--- config.mk ---
export PLATFORM = asap7
export DESIGN_NAME = actor_motion_engine
export DESIGN_NICKNAME = d
export VERILOG_FILES = /design/src/rtl/actor_motion_engine.sv
export SDC_FILE = /design/constraint.sdc
export NUM_CORES = 1
export LEC_CHECK = 0
export BUFFER_PORTS_ARGS = -buffer_cell BUFx2_ASAP7_75t_R
export CORE_MARGIN = 1
export CORE_UTILIZATION = 64
export CORNER = BC
export CTS_CLUSTER_SIZE = 16
export DETAILED_ROUTE_END_ITERATION = 8
export PLACE_DENSITY = 0.95
export SYNTH_ARGS = -nofsm -noshare
export SYNTH_HDL_FRONTEND = slang
export SYNTH_SLANG_ARGS = --single-unit
--- constraint.sdc ---
# times in ps, capacitances in fF
create_clock -name i_clk -period 480 [get_ports i_clk]
set_input_delay 72 -clock i_clk [delete_from_list [all_inputs] [get_ports i_clk]]
set_output_delay 72 -clock i_clk [all_outputs]
set_load 0.5 [all_outputs]
--- src/rtl/actor_motion_engine.sv ---
// Sequential per-tick movement engine for N_ACTORS sprites sharing one collision-map port.
// Optional macro ACTOR_MOTION_ENGINE_OVERRUN_CNT_EN adds o_overrun_cnt (dropped tick edges).
module actor_motion_engine #(
    parameter int N_ACTORS   = 4,
    parameter int STEP       = 4,
    parameter int TILE_SHIFT = 4,
    parameter int SCREEN_W   = 800,
    parameter int SCREEN_H   = 600,
    parameter int START_X    = 64,
    parameter int START_Y    = 64
) (
    input  logic                    i_clk,
    input  logic                    i_rst,
    input  logic                    i_tick,
    input  logic [4*N_ACTORS-1:0]   i_dir_req,
    output logic [5:0]              o_map_x,
    output logic [4:0]              o_map_y,
    output logic                    o_map_rd,
    input  logic                    i_map_tile,
    output logic [10*N_ACTORS-1:0]  o_pos_x,
    output logic [10*N_ACTORS-1:0]  o_pos_y,
    output logic [3*N_ACTORS-1:0]   o_dir,
    output logic                    o_busy,
    output logic                    o_done
`ifdef ACTOR_MOTION_ENGINE_OVERRUN_CNT_EN
    ,
    output logic [7:0]              o_overrun_cnt
`endif
);

    localparam int IDX_W = (N_ACTORS > 1) ? $clog2(N_ACTORS) : 1;
    localparam logic [IDX_W-1:0] LAST_IDX = IDX_W'(N_ACTORS - 1);
    localparam int T = 1 << TILE_SHIFT;

    localparam logic [10:0] STEP_W = 11'(STEP);
    localparam logic [10:0] W_MAX  = 11'(SCREEN_W - 1);
    localparam logic [10:0] H_MAX  = 11'(SCREEN_H - 1);
    localparam logic [10:0] TILE   = 11'(T);
    localparam logic [10:0] HALF   = 11'(T / 2);
    localparam logic [10:0] TLOW   = 11'(T - 1);

    localparam logic [2:0] DIR_RIGHT = 3'b000;
    localparam logic [2:0] DIR_DOWN  = 3'b001;
    localparam logic [2:0] DIR_LEFT  = 3'b010;
    localparam logic [2:0] DIR_UP    = 3'b101;

    typedef enum logic [2:0] {
        S_IDLE, S_LATCH, S_MOVE, S_SNAP, S_PROBE, S_WAIT, S_COMMIT, S_DONE
    } state_t;

    state_t            state;
    logic [IDX_W-1:0]  idx;
    logic              tick_q;
    logic              tick_edge;
    logic [3:0]        req;
    logic [9:0]        cand_x, cand_y;
    logic [2:0]        cand_dir;
    logic              moving;
    logic              wall;

    logic [9:0]        cur_x, cur_y;
    logic [2:0]        cur_dir;
    logic [10:0]       x11, y11;
    logic [9:0]        mv_x, mv_y;
    logic [2:0]        mv_dir;
    logic [9:0]        sn_x, sn_y;
    logic [10:0]       px, py;

    function automatic logic [9:0] snap(input logic [9:0] c);
        logic [10:0] base;
        base = {1'b0, c} & ~TLOW;
        if (({1'b0, c} & TLOW) >= HALF)
            base = base + TILE;
        return base[9:0];
    endfunction

    assign tick_edge = i_tick & ~tick_q;
    assign cur_x     = o_pos_x[10*idx +: 10];
    assign cur_y     = o_pos_y[10*idx +: 10];
    assign cur_dir   = o_dir[3*idx +: 3];
    assign x11       = {1'b0, cur_x};
    assign y11       = {1'b0, cur_y};

    // Candidate move: up > right > down > left, wrapping at the screen edges.
    always_comb begin
        mv_x   = cur_x;
        mv_y   = cur_y;
        mv_dir = cur_dir;
        if (req[3]) begin
            mv_y   = (y11 < STEP_W) ? H_MAX[9:0] : 10'(y11 - STEP_W);
            mv_dir = DIR_UP;
        end else if (req[2]) begin
            mv_x   = (x11 + STEP_W > W_MAX) ? 10'd0 : 10'(x11 + STEP_W);
            mv_dir = DIR_RIGHT;
        end else if (req[1]) begin
            mv_y   = (y11 + STEP_W > H_MAX) ? 10'd0 : 10'(y11 + STEP_W);
            mv_dir = DIR_DOWN;
        end else if (req[0]) begin
            mv_x   = (x11 < STEP_W) ? W_MAX[9:0] : 10'(x11 - STEP_W);
            mv_dir = DIR_LEFT;
        end
    end

    // Bit 0 of the facing code is the vertical flag; a turn snaps the cross-axis coordinate.
    always_comb begin
        sn_x = cand_x;
        sn_y = cand_y;
        if (cand_dir[0] != cur_dir[0]) begin
            if (cand_dir[0])
                sn_x = snap(cand_x);
            else
                sn_y = snap(cand_y);
        end
        case (cand_dir)
            DIR_UP: begin
                px = {1'b0, sn_x} + HALF;
                py = {1'b0, sn_y};
            end
            DIR_RIGHT: begin
                px = {1'b0, sn_x} + TILE;
                py = {1'b0, sn_y} + HALF;
            end
            DIR_DOWN: begin
                px = {1'b0, sn_x} + HALF;
                py = {1'b0, sn_y} + TILE;
            end
            default: begin
                px = {1'b0, sn_x};
                py = {1'b0, sn_y} + HALF;
            end
        endcase
    end

    always_ff @(posedge i_clk) begin
        if (i_rst) begin
            state    <= S_IDLE;
            idx      <= '0;
            tick_q   <= 1'b0;
            req      <= '0;
            cand_x   <= '0;
            cand_y   <= '0;
            cand_dir <= '0;
            moving   <= 1'b0;
            wall     <= 1'b0;
            o_map_x  <= '0;
            o_map_y  <= '0;
            o_map_rd <= 1'b0;
            o_pos_x  <= {N_ACTORS{10'(START_X)}};
            o_pos_y  <= {N_ACTORS{10'(START_Y)}};
            o_dir    <= '0;
            o_busy   <= 1'b0;
            o_done   <= 1'b0;
        end else begin
            tick_q <= i_tick;
            case (state)
                S_IDLE: begin
                    if (tick_edge) begin
                        idx    <= '0;
                        o_busy <= 1'b1;
                        state  <= S_LATCH;
                    end
                end
                S_LATCH: begin
                    req   <= i_dir_req[4*idx +: 4];
                    state <= S_MOVE;
                end
                // The idle-actor decision is made here on the latched request, giving LATCH/MOVE/COMMIT.
                S_MOVE: begin
                    cand_x   <= mv_x;
                    cand_y   <= mv_y;
                    cand_dir <= mv_dir;
                    moving   <= |req;
                    state    <= (|req) ? S_SNAP : S_COMMIT;
                end
                S_SNAP: begin
                    cand_x   <= sn_x;
                    cand_y   <= sn_y;
                    o_map_x  <= 6'(px >> TILE_SHIFT);
                    o_map_y  <= 5'(py >> TILE_SHIFT);
                    o_map_rd <= 1'b1;
                    state    <= S_PROBE;
                end
                S_PROBE: begin
                    o_map_rd <= 1'b0;
                    state    <= S_WAIT;
                end
                S_WAIT: begin
                    wall  <= i_map_tile;
                    state <= S_COMMIT;
                end
                S_COMMIT: begin
                    if (moving) begin
                        o_dir[3*idx +: 3] <= cand_dir;
                        if (!wall) begin
                            o_pos_x[10*idx +: 10] <= cand_x;
                            o_pos_y[10*idx +: 10] <= cand_y;
                        end
                    end
                    if (idx == LAST_IDX) begin
                        o_done <= 1'b1;
                        state  <= S_DONE;
                    end else begin
                        idx   <= idx + 1'b1;
                        state <= S_LATCH;
                    end
                end
                S_DONE: begin
                    o_done <= 1'b0;
                    o_busy <= 1'b0;
                    state  <= S_IDLE;
                end
                default: state <= S_IDLE;
            endcase
        end
    end

`ifdef ACTOR_MOTION_ENGINE_OVERRUN_CNT_EN
    always_ff @(posedge i_clk) begin
        if (i_rst)
            o_overrun_cnt <= '0;
        else if (tick_edge && state != S_IDLE && o_overrun_cnt != 8'hFF)
            o_overrun_cnt <= o_overrun_cnt + 8'd1;
    end
`else
    // Tick edges arriving mid-pass are dropped without any record.
`endif

endmodule

### Yosys cells after proc, flatten, opt, wreduce, memory -nomap -nowiden

Index checks and enable logic that the tools add are counted.

* register bits after elaboration: 141
* input port bits: 20
* output and inout port bits: 106
* word-level logic and storage cells: 118

* add/subtract/negate cells: 13
* multiply operators: 2
* order comparisons: 6
* eq/ne operators: 14
* shift-type cells: 9
* mux-type cells: 40
* bitwise operators: 3
* reduce and logical (&&, ||, !) cells: 14

Operators with widths (number)
* $mux 10: 17
* $bwmux 40: 2
* $shiftx 10x34->40: 2
* $shiftx 40x7->10: 2
* $pmux 10 s2: 3
* $shift 10x34->40 const A: 1
* $neg 4->34: 1
* $neg 6->34: 1
* $shift 3x34->12 const A: 1
* $shiftx 3x34->12: 1
* $add 10x5->10 const B: 3
* $pmux 3 s8: 1
* $add 10x3->11 const B: 2
* $gt 11x10->1 const B: 2
* $mux 3: 7
* $lt 10x3->1 const B: 2
* $sub 10x3->10 const B: 2
* $pmux 9 s2: 1
* $shiftx 16x5->4: 1
* $eq 3x3->1 const B: 5
* $bwmux 12: 1
* $shiftx 12x5->3: 1
* $add 10x4->10 const B: 1
* $reduce_bool 2->1: 5
* other kinds (22): 36

### Longest topological paths before layout

Gate-level depths: netlist of run 1.

* depth in word-level cells: 9
* gate-level depth with buffers: 11
* gate-level depth less buffers: 8

### Worst setup path before layout of run 1

No wires, ideal clock.

* path type: register -> register
* start: register idx[0]
* end: register cand_y[0]
* library setup time: 14.1 ps
* arrival: 258.9 ps
* setup slack: 207.0 ps
* cell stages (with the launch flop): 10
* cells stage by stage: DFFHQNx1 > INVx2 > BUFx2 > OA211x2 > OR4x2 > OR5x1 > OR3x1 > AO21x1 > AO21x1 > AOI21x1

* word-level cells in the longest chain between the ends: 9
* elaborated cells between the ends (all ways): 16

RTL lines
* start, declared: line 52 `logic [IDX_W-1:0] idx;`
* start signal, assigned: line 203 `idx <= idx + 1'b1;`
* $mul 3x2->5: line 79 `assign cur_y = o_pos_y[10*idx +: 10];`
* $shiftx 40x7->10: line 79
* $add 10x3->11: line 96 `mv_y = (y11 + STEP_W > H_MAX) ? 10'd0 : 10'(y11 + STEP_W);`
* $gt 11x10->1: line 96
* $mux 10: line 96
* $mux 10: line 95 `end else if (req[1]) begin`
* $mux 10: line 92 `end else if (req[2]) begin`
* $mux 10: line 89 `if (req[3]) begin`
* $pmux 10 s2 *: line 155 `case (state)`
* end signal, assigned: line 170 `cand_y <= mv_y;`
* end signal, assigned: line 177 `cand_y <= sn_y;`
* end, declared: line 56 `logic [9:0] cand_x, cand_y;`

Mark *: on every way between the ends. The rest lies on a longest branch, timed or not.
A chain may end at the register's enable or synchronous reset.

### Worst setup path after layout of run 1

* start: register state[0]
* end: register o_pos_x[17]

* word-level cells in the longest chain between the ends: 2

RTL lines
* start, declared: line 51 `state_t state;`
* start signal, assigned: line 173 `state <= (|req) ? S_SNAP : S_COMMIT;`
* $eq 3x3->1: line 155
* $reduce_and 3->1 (no source line)
* end signal, assigned: line 148 `o_pos_x <= {N_ACTORS{10'(START_X)}};`
* end signal, assigned by index: line 195 `o_pos_x[10*idx +: 10] <= cand_x;`
* end, declared: line 20 `output logic [10*N_ACTORS-1:0] o_pos_x,`

Every way passes these cells.

==> results of run 1 <==
==> layout by cell type (no fill, tap or decap), types with 13 or more instances in the layout <==
cell      synthesis  layout
AND3x1           28      28
DFFHQNx1        141     140
AOI21x1          17      17
NOR2x1           38      38
OR3x1            64      64
INVx1           149     148
OA21x2           43      43
AND2x2           37      37
AO21x1          110     110
XNOR2x2          28      28
OA211x2         150     150
OR2x2            34      34
BUFx2            74     126
OR4x1            13      13
BUFx10            0      16
NAND2x1          92      92
==> registers in the layout (all words and copies together), names as in the netlist, 2 cells and up <==
register  count
o_map_y       5
o_dir        12
o_map_x       6
state         3
req           4
o_pos_x      40
o_pos_y      40
cand_x       10
idx           2
cand_y       10
cand_dir      3
==> path summary, 6_finish.rpt <==
path	startpoint	end	cells after the start
max	state[0]	o_pos_x[17]	5
min	i_tick	tick_q	2
min reg2reg	o_done	o_done	1
max reg2reg	state[0]	o_pos_x[17]	5
==> power by group through the flow <==
stage	combinational, W	sequential [W]	clock [W]
2_1_floorplan	0.000245	0.000504	0
3_3_place_gp	0.000244	0.000530	0
3_5_place_dp	0.000246	0.000530	0
4_1_cts	0.000248	0.000516	0.000505
5_1_grt	0.000260	0.000518	0.000518
6_report	0.000252	0.000517	0.000506
==> metal layers <==
metal	vias up	global-route usage (%)	share of wire, %
M5	0	3.10	2.9
M2	5539	32.3	32
M4	101	4.15	17
M3	1055	27.8	48
M6	0	0	0
M1	3930	-	-
M7	-	0	0
==> final cells by class <==
type | count | area (um2)
Clock buffer | 23 | 5.02
Clock inverter | 8 | 0.802
Fill cell | 913 | 57.4
Inverter | 151 | 6.65
Multi-Input combinational cell | 722 | 74.5
Sequential cell | 141 | 41.1
Tap cell | 104 | 3.03
Timing Repair Buffer | 135 | 10.1
==> through the flow <==
stage | instances | cell area, um2 | setup WS (ps) | total power [W] | hold slack, ps
global route | 1284 | 141 | 113 | 0.00130 | 22.9
floorplan | 1095 | 129 | 207 | 0.000749 | 39.1
global placement | 1253 | 135 | 132 | 0.000774 | 40.5
CTS | 1284 | 141 | 128 | 0.00127 | 24.5
detailed placement | 1253 | 135 | 128 | 0.000776 | 40.9
finish | 1284 | 141 | 115 | 0.00127 | 24.9
==> cell families (layout without fill, tap and decap cells) <==
kind of cell | count (synthesis) | in the layout | share of synthesized area [%]
xor+xnor | 33 | 33 | 4.13
simple gates | 327 | 327 | 22.9
compound gates | 362 | 362 | 31.0
flops | 141 | 141 | 32.0
buf+inv | 232 | 317 | 10.1
==> worst max-delay path, stage by stage, from the launching register on <==
cell and delay (ps):
DFFHQNx1 75, INVx1 41, OR3x1 44, OR4x1 80, NOR2x1 68, OA211x2 33
==> reports/metrics.cfg, run 1 <==
[power]
clkPwrFrac_pct = 39.7
seqPwrFrac_pct = 40.6
p_leak_nw = 106
internal-power_w = 0.000904
switching_share_pct = 29.1
p_sw_w = 0.000371
ir_drop_mv = 3.50
p_per_area_nw_per_um2 = 9020
power_frac_comb_pct = 19.7

[clock_network]
hold_buffers = 0
post_cts_resized = 0
cts_root_buffer = BUFx4
cts_setup_buffers = 0
cts_buffers = 17
clock_latency_ps = 63
clk_pin_slew_ps = 13
cts_buffer_depth = 2
cts_tree = done
cts_htree_levels = 4
clock-sinks = 141

[routing]
drt_iter0_markers = 306
drc = 0
wl_per_cell_um = 2.38
ant_nets = 0
route.m3.wl_mm = 1.48
via_per_inst = 8.27
drt_wl_total_mm = 3.06
num_vias = 10600
route.m4.wl_um = 529
m2_length_um = 968
drt-pass1-iter-count = 4

[cells_and_area]
syn2layout_area_growth_pct = 9.84
diodes = 0
post-route-util_pct = 71.1
drive_above_1_share_pct = 40.4
fin_nets = 1188

[synth]
yosys.area.top_type = DFFHQNx1
synth_common_cells = 150 x OA211x2, 149 x INVx1, 141 x DFFHQNx1
synth_area_leaders = DFFHQNx1 32%, OA211x2 14%, AO21x1 7.5%
synth_nets = 1115
synth_top_area_share_pct = 32.0
synth-main-ff-cell = DFFHQNx1
synth_most_common_cell = OA211x2
netlist-cell-type-count = 42
ys_async_sr_fraction_pct = 0
synth_seq_cells = 141
syn_area_um2 = 129
ys_seq_area_share_pct = 32.0
yosys_warnings = 1
avgSynthCellArea_um2 = 0.117
synth_cells = 1095

[floorplan]
die-area_um2 = 262
ios = 126
die_x_um = 16.2
start_util_pct = 64.7
die_y_um = 16.2
num_rows = 52
coreArea_um2 = 199

[sta]
timing.fmax_mhz = 2740
fin_crit_sh_pct = 75.9
finalClockSkew_ps = 3.93
maxSlewHeadroom_pct = 47.4
rsz0062_at_grt = no
min_period_ps = 365
worstMarginPinSlew_ps = 168
hold_viol = 0
setup_viol = 0
tns_ps = 0
drv_slew = 0

[outcome]
status = completed

[critical_path]
critPathCaptureType = flip-flop
cp.arrival_ps = 417
cp_max_fo = 23
r2r_setup_slack_ps = 115
crit_type = reg -> reg
cp.required_ps = 533
startpoint_type = flip-flop

[global_routing]
track_usage_pct = 13.8
grt_pass1_vias = 9421
grt_max_degree = 61
grt_pass1_wl_mm = 4.74
gr-total-overflow = 0

[flow_run]
drv_cap = 0

[placed_design]
place_hpwl_mm = 2.18
port_buffers = 125
gp_congestion = 0.612

[min_path]
holdCritPathClass = in -> reg

Power figures use the tool's default switching activity.
==> inputs of run 2 (changes only) <==
CORE_UTILIZATION = 53   (was 64)
PLACE_DENSITY = 0.9   (was 0.95)
clock period = 330 ps   (was 480 ps; I/O delays follow)
==> reports/metrics.cfg, run 2 (synthesis results as in run 1) <==
[sta]
fin_crit_sh_pct = 91.2
hold_viol = 0
maxSlewHeadroom_pct = 61.7
drv_slew = 0
tns_ps = 0
worst_slack_ps = 29.2
min_period_ps = 301
rsz0062_at_grt = no
setup_viol = 0
worstMarginPinSlew_ps = 123
timing.fmax_mhz = 3320
finalClockSkew_ps = 4.49

[floorplan]
num_rows = 57
die-area_um2 = 309
die_x_um = 17.6
ios = 126
die_y_um = 17.6
start_util_pct = 53.9
coreArea_um2 = 239

[critical_path]
critPathCaptureType = flip-flop
cp_slowest_stage_delay_ps = 47
cp.required_ps = 379
path_common_cell = AO21x1
worst-r2r-cell-count = 8
path_cells = BUFx3, OA211x2, OR4x2, OR5x1, OR3x1, AO21x1, AO21x1, AOI21x1
cpMaxStageDelayCell = OA211x2
cp.arrival_ps = 350
cp_max_fo = 34
startpoint_type = flip-flop
crit_type = reg -> reg

[clock_network]
cts_tree = done
cts_root_buffer = BUFx4
cts_setup_buffers = 0
cts_htree_levels = 4
cts_buffer_depth = 2
clock_latency_ps = 64
clock-sinks = 141
clk_pin_slew_ps = 13
cts_buffers = 17
post_cts_resized = 0

[power]
design_power_total_w = 0.00191
p_leak_nw = 108
ir_drop_mv = 4.86
p_per_area_nw_per_um2 = 13300

[cells_and_area]
drive_above_1_share_pct = 41.1
fin_nets = 1200
fill_cells = 1143
diodes = 0
top_regs = o_pos_x x40, o_pos_y x40, o_dir x12
final_common_cell = OA211x2
fin_area_um2 = 144
syn2layout_area_growth_pct = 11.6
layout_common_cells = 150 x OA211x2, 148 x INVx1, 140 x DFFHQNx1

[routing]
ant_nets = 0
m2_length_mm = 1.08
drt_iter0_markers = 316
drt_wl_total_mm = 3.13
route.m4.wl_um = 484
num_vias = 10700
wl_per_cell_um = 2.39
drc = 0
drt-pass1-iter-count = 4
via_per_inst = 8.17
route.m3.wl_mm = 1.47

[global_routing]
track_usage_pct = 12.0
grt_max_degree = 46
gr-total-overflow = 0
grt_pass1_wl_mm = 4.78
grt_pass1_vias = 9499

[outcome]
status = completed

[placed_design]
pre_cts_ws_ps = 37.4
place_hpwl_mm = 2.31
gp_congestion = 0.607
port_buffers = 125
placed_area_um2 = 137

[min_path]
worstHoldPathCells = 2
holdCritPathClass = in -> reg

[flow_run]
drv_cap = 0

## run 2: path summary, 6_finish.rpt
path | end | start | slack [ps]
setup / recovery | cand_y[1] | idx[0] | 29
hold / removal | wall | i_map_tile | 6
setup reg to reg | cand_y[1] | idx[0] | 29
hold reg to reg | o_done | o_done | 41
## run 2: stage by stage
stage | cells | utilization (%) | hold WS [ps]
floorplan | 1095 | - | 39.1
global placement | 1274 | 57.4 | 40.8
detailed placement | 1274 | 57.4 | 41.0
CTS | 1306 | 60.2 | 1.75
global route | 1307 | 60.2 | 3.31
finish | 1307 | 60.2 | 6.21
## run 2: layout make-up
| cell class | instances | area [um2] | share of cell area (%) |
|---|---|---|---|
| Clock inverter | 9 | 1.39 | 0.965 |
| Multi-Input combinational cell | 722 | 74.5 | 51.9 |
| Inverter | 151 | 6.65 | 4.63 |
| Clock buffer | 23 | 5.31 | 3.70 |
| Tap cell | 114 | 3.32 | 2.32 |
| Sequential cell | 141 | 41.1 | 28.6 |
| Timing Repair Buffer | 147 | 11.3 | 7.84 |
## run 2: layer usage
| metal | up-vias | track usage [%] | share of wire, % |
|---|---|---|---|
| M1 | 3955 | - | - |
| M2 | 5601 | 28.8 | 34 |
| M3 | 997 | 23.4 | 47 |
| M4 | 121 | 3.49 | 15 |
| M5 | 4 | 2.88 | 3.0 |
| M6 | 0 | 0 | 0.13 |
| M7 | - | 0 | 0 |
## run 2: where the power goes
part           switching (W)  internal [W]
combinational       0.000205      0.000175
clock               0.000305      0.000481
sequential         0.0000479      0.000692
total               0.000559       0.00135
## run 2: repair_timing
action	4_1_cts	5_1_grt
hold buffers	0	1
endpoints found under the hold margin	0	1
setup endpoints to repair	0	0
## run 2: worst max-delay path: cells and delay by family, from the launching register on
family / cells / cell delay (ps)
compound gates: 4 / 90
buf+inv: 1 / 35
flops: 1 / 41
simple gates: 3 / 112
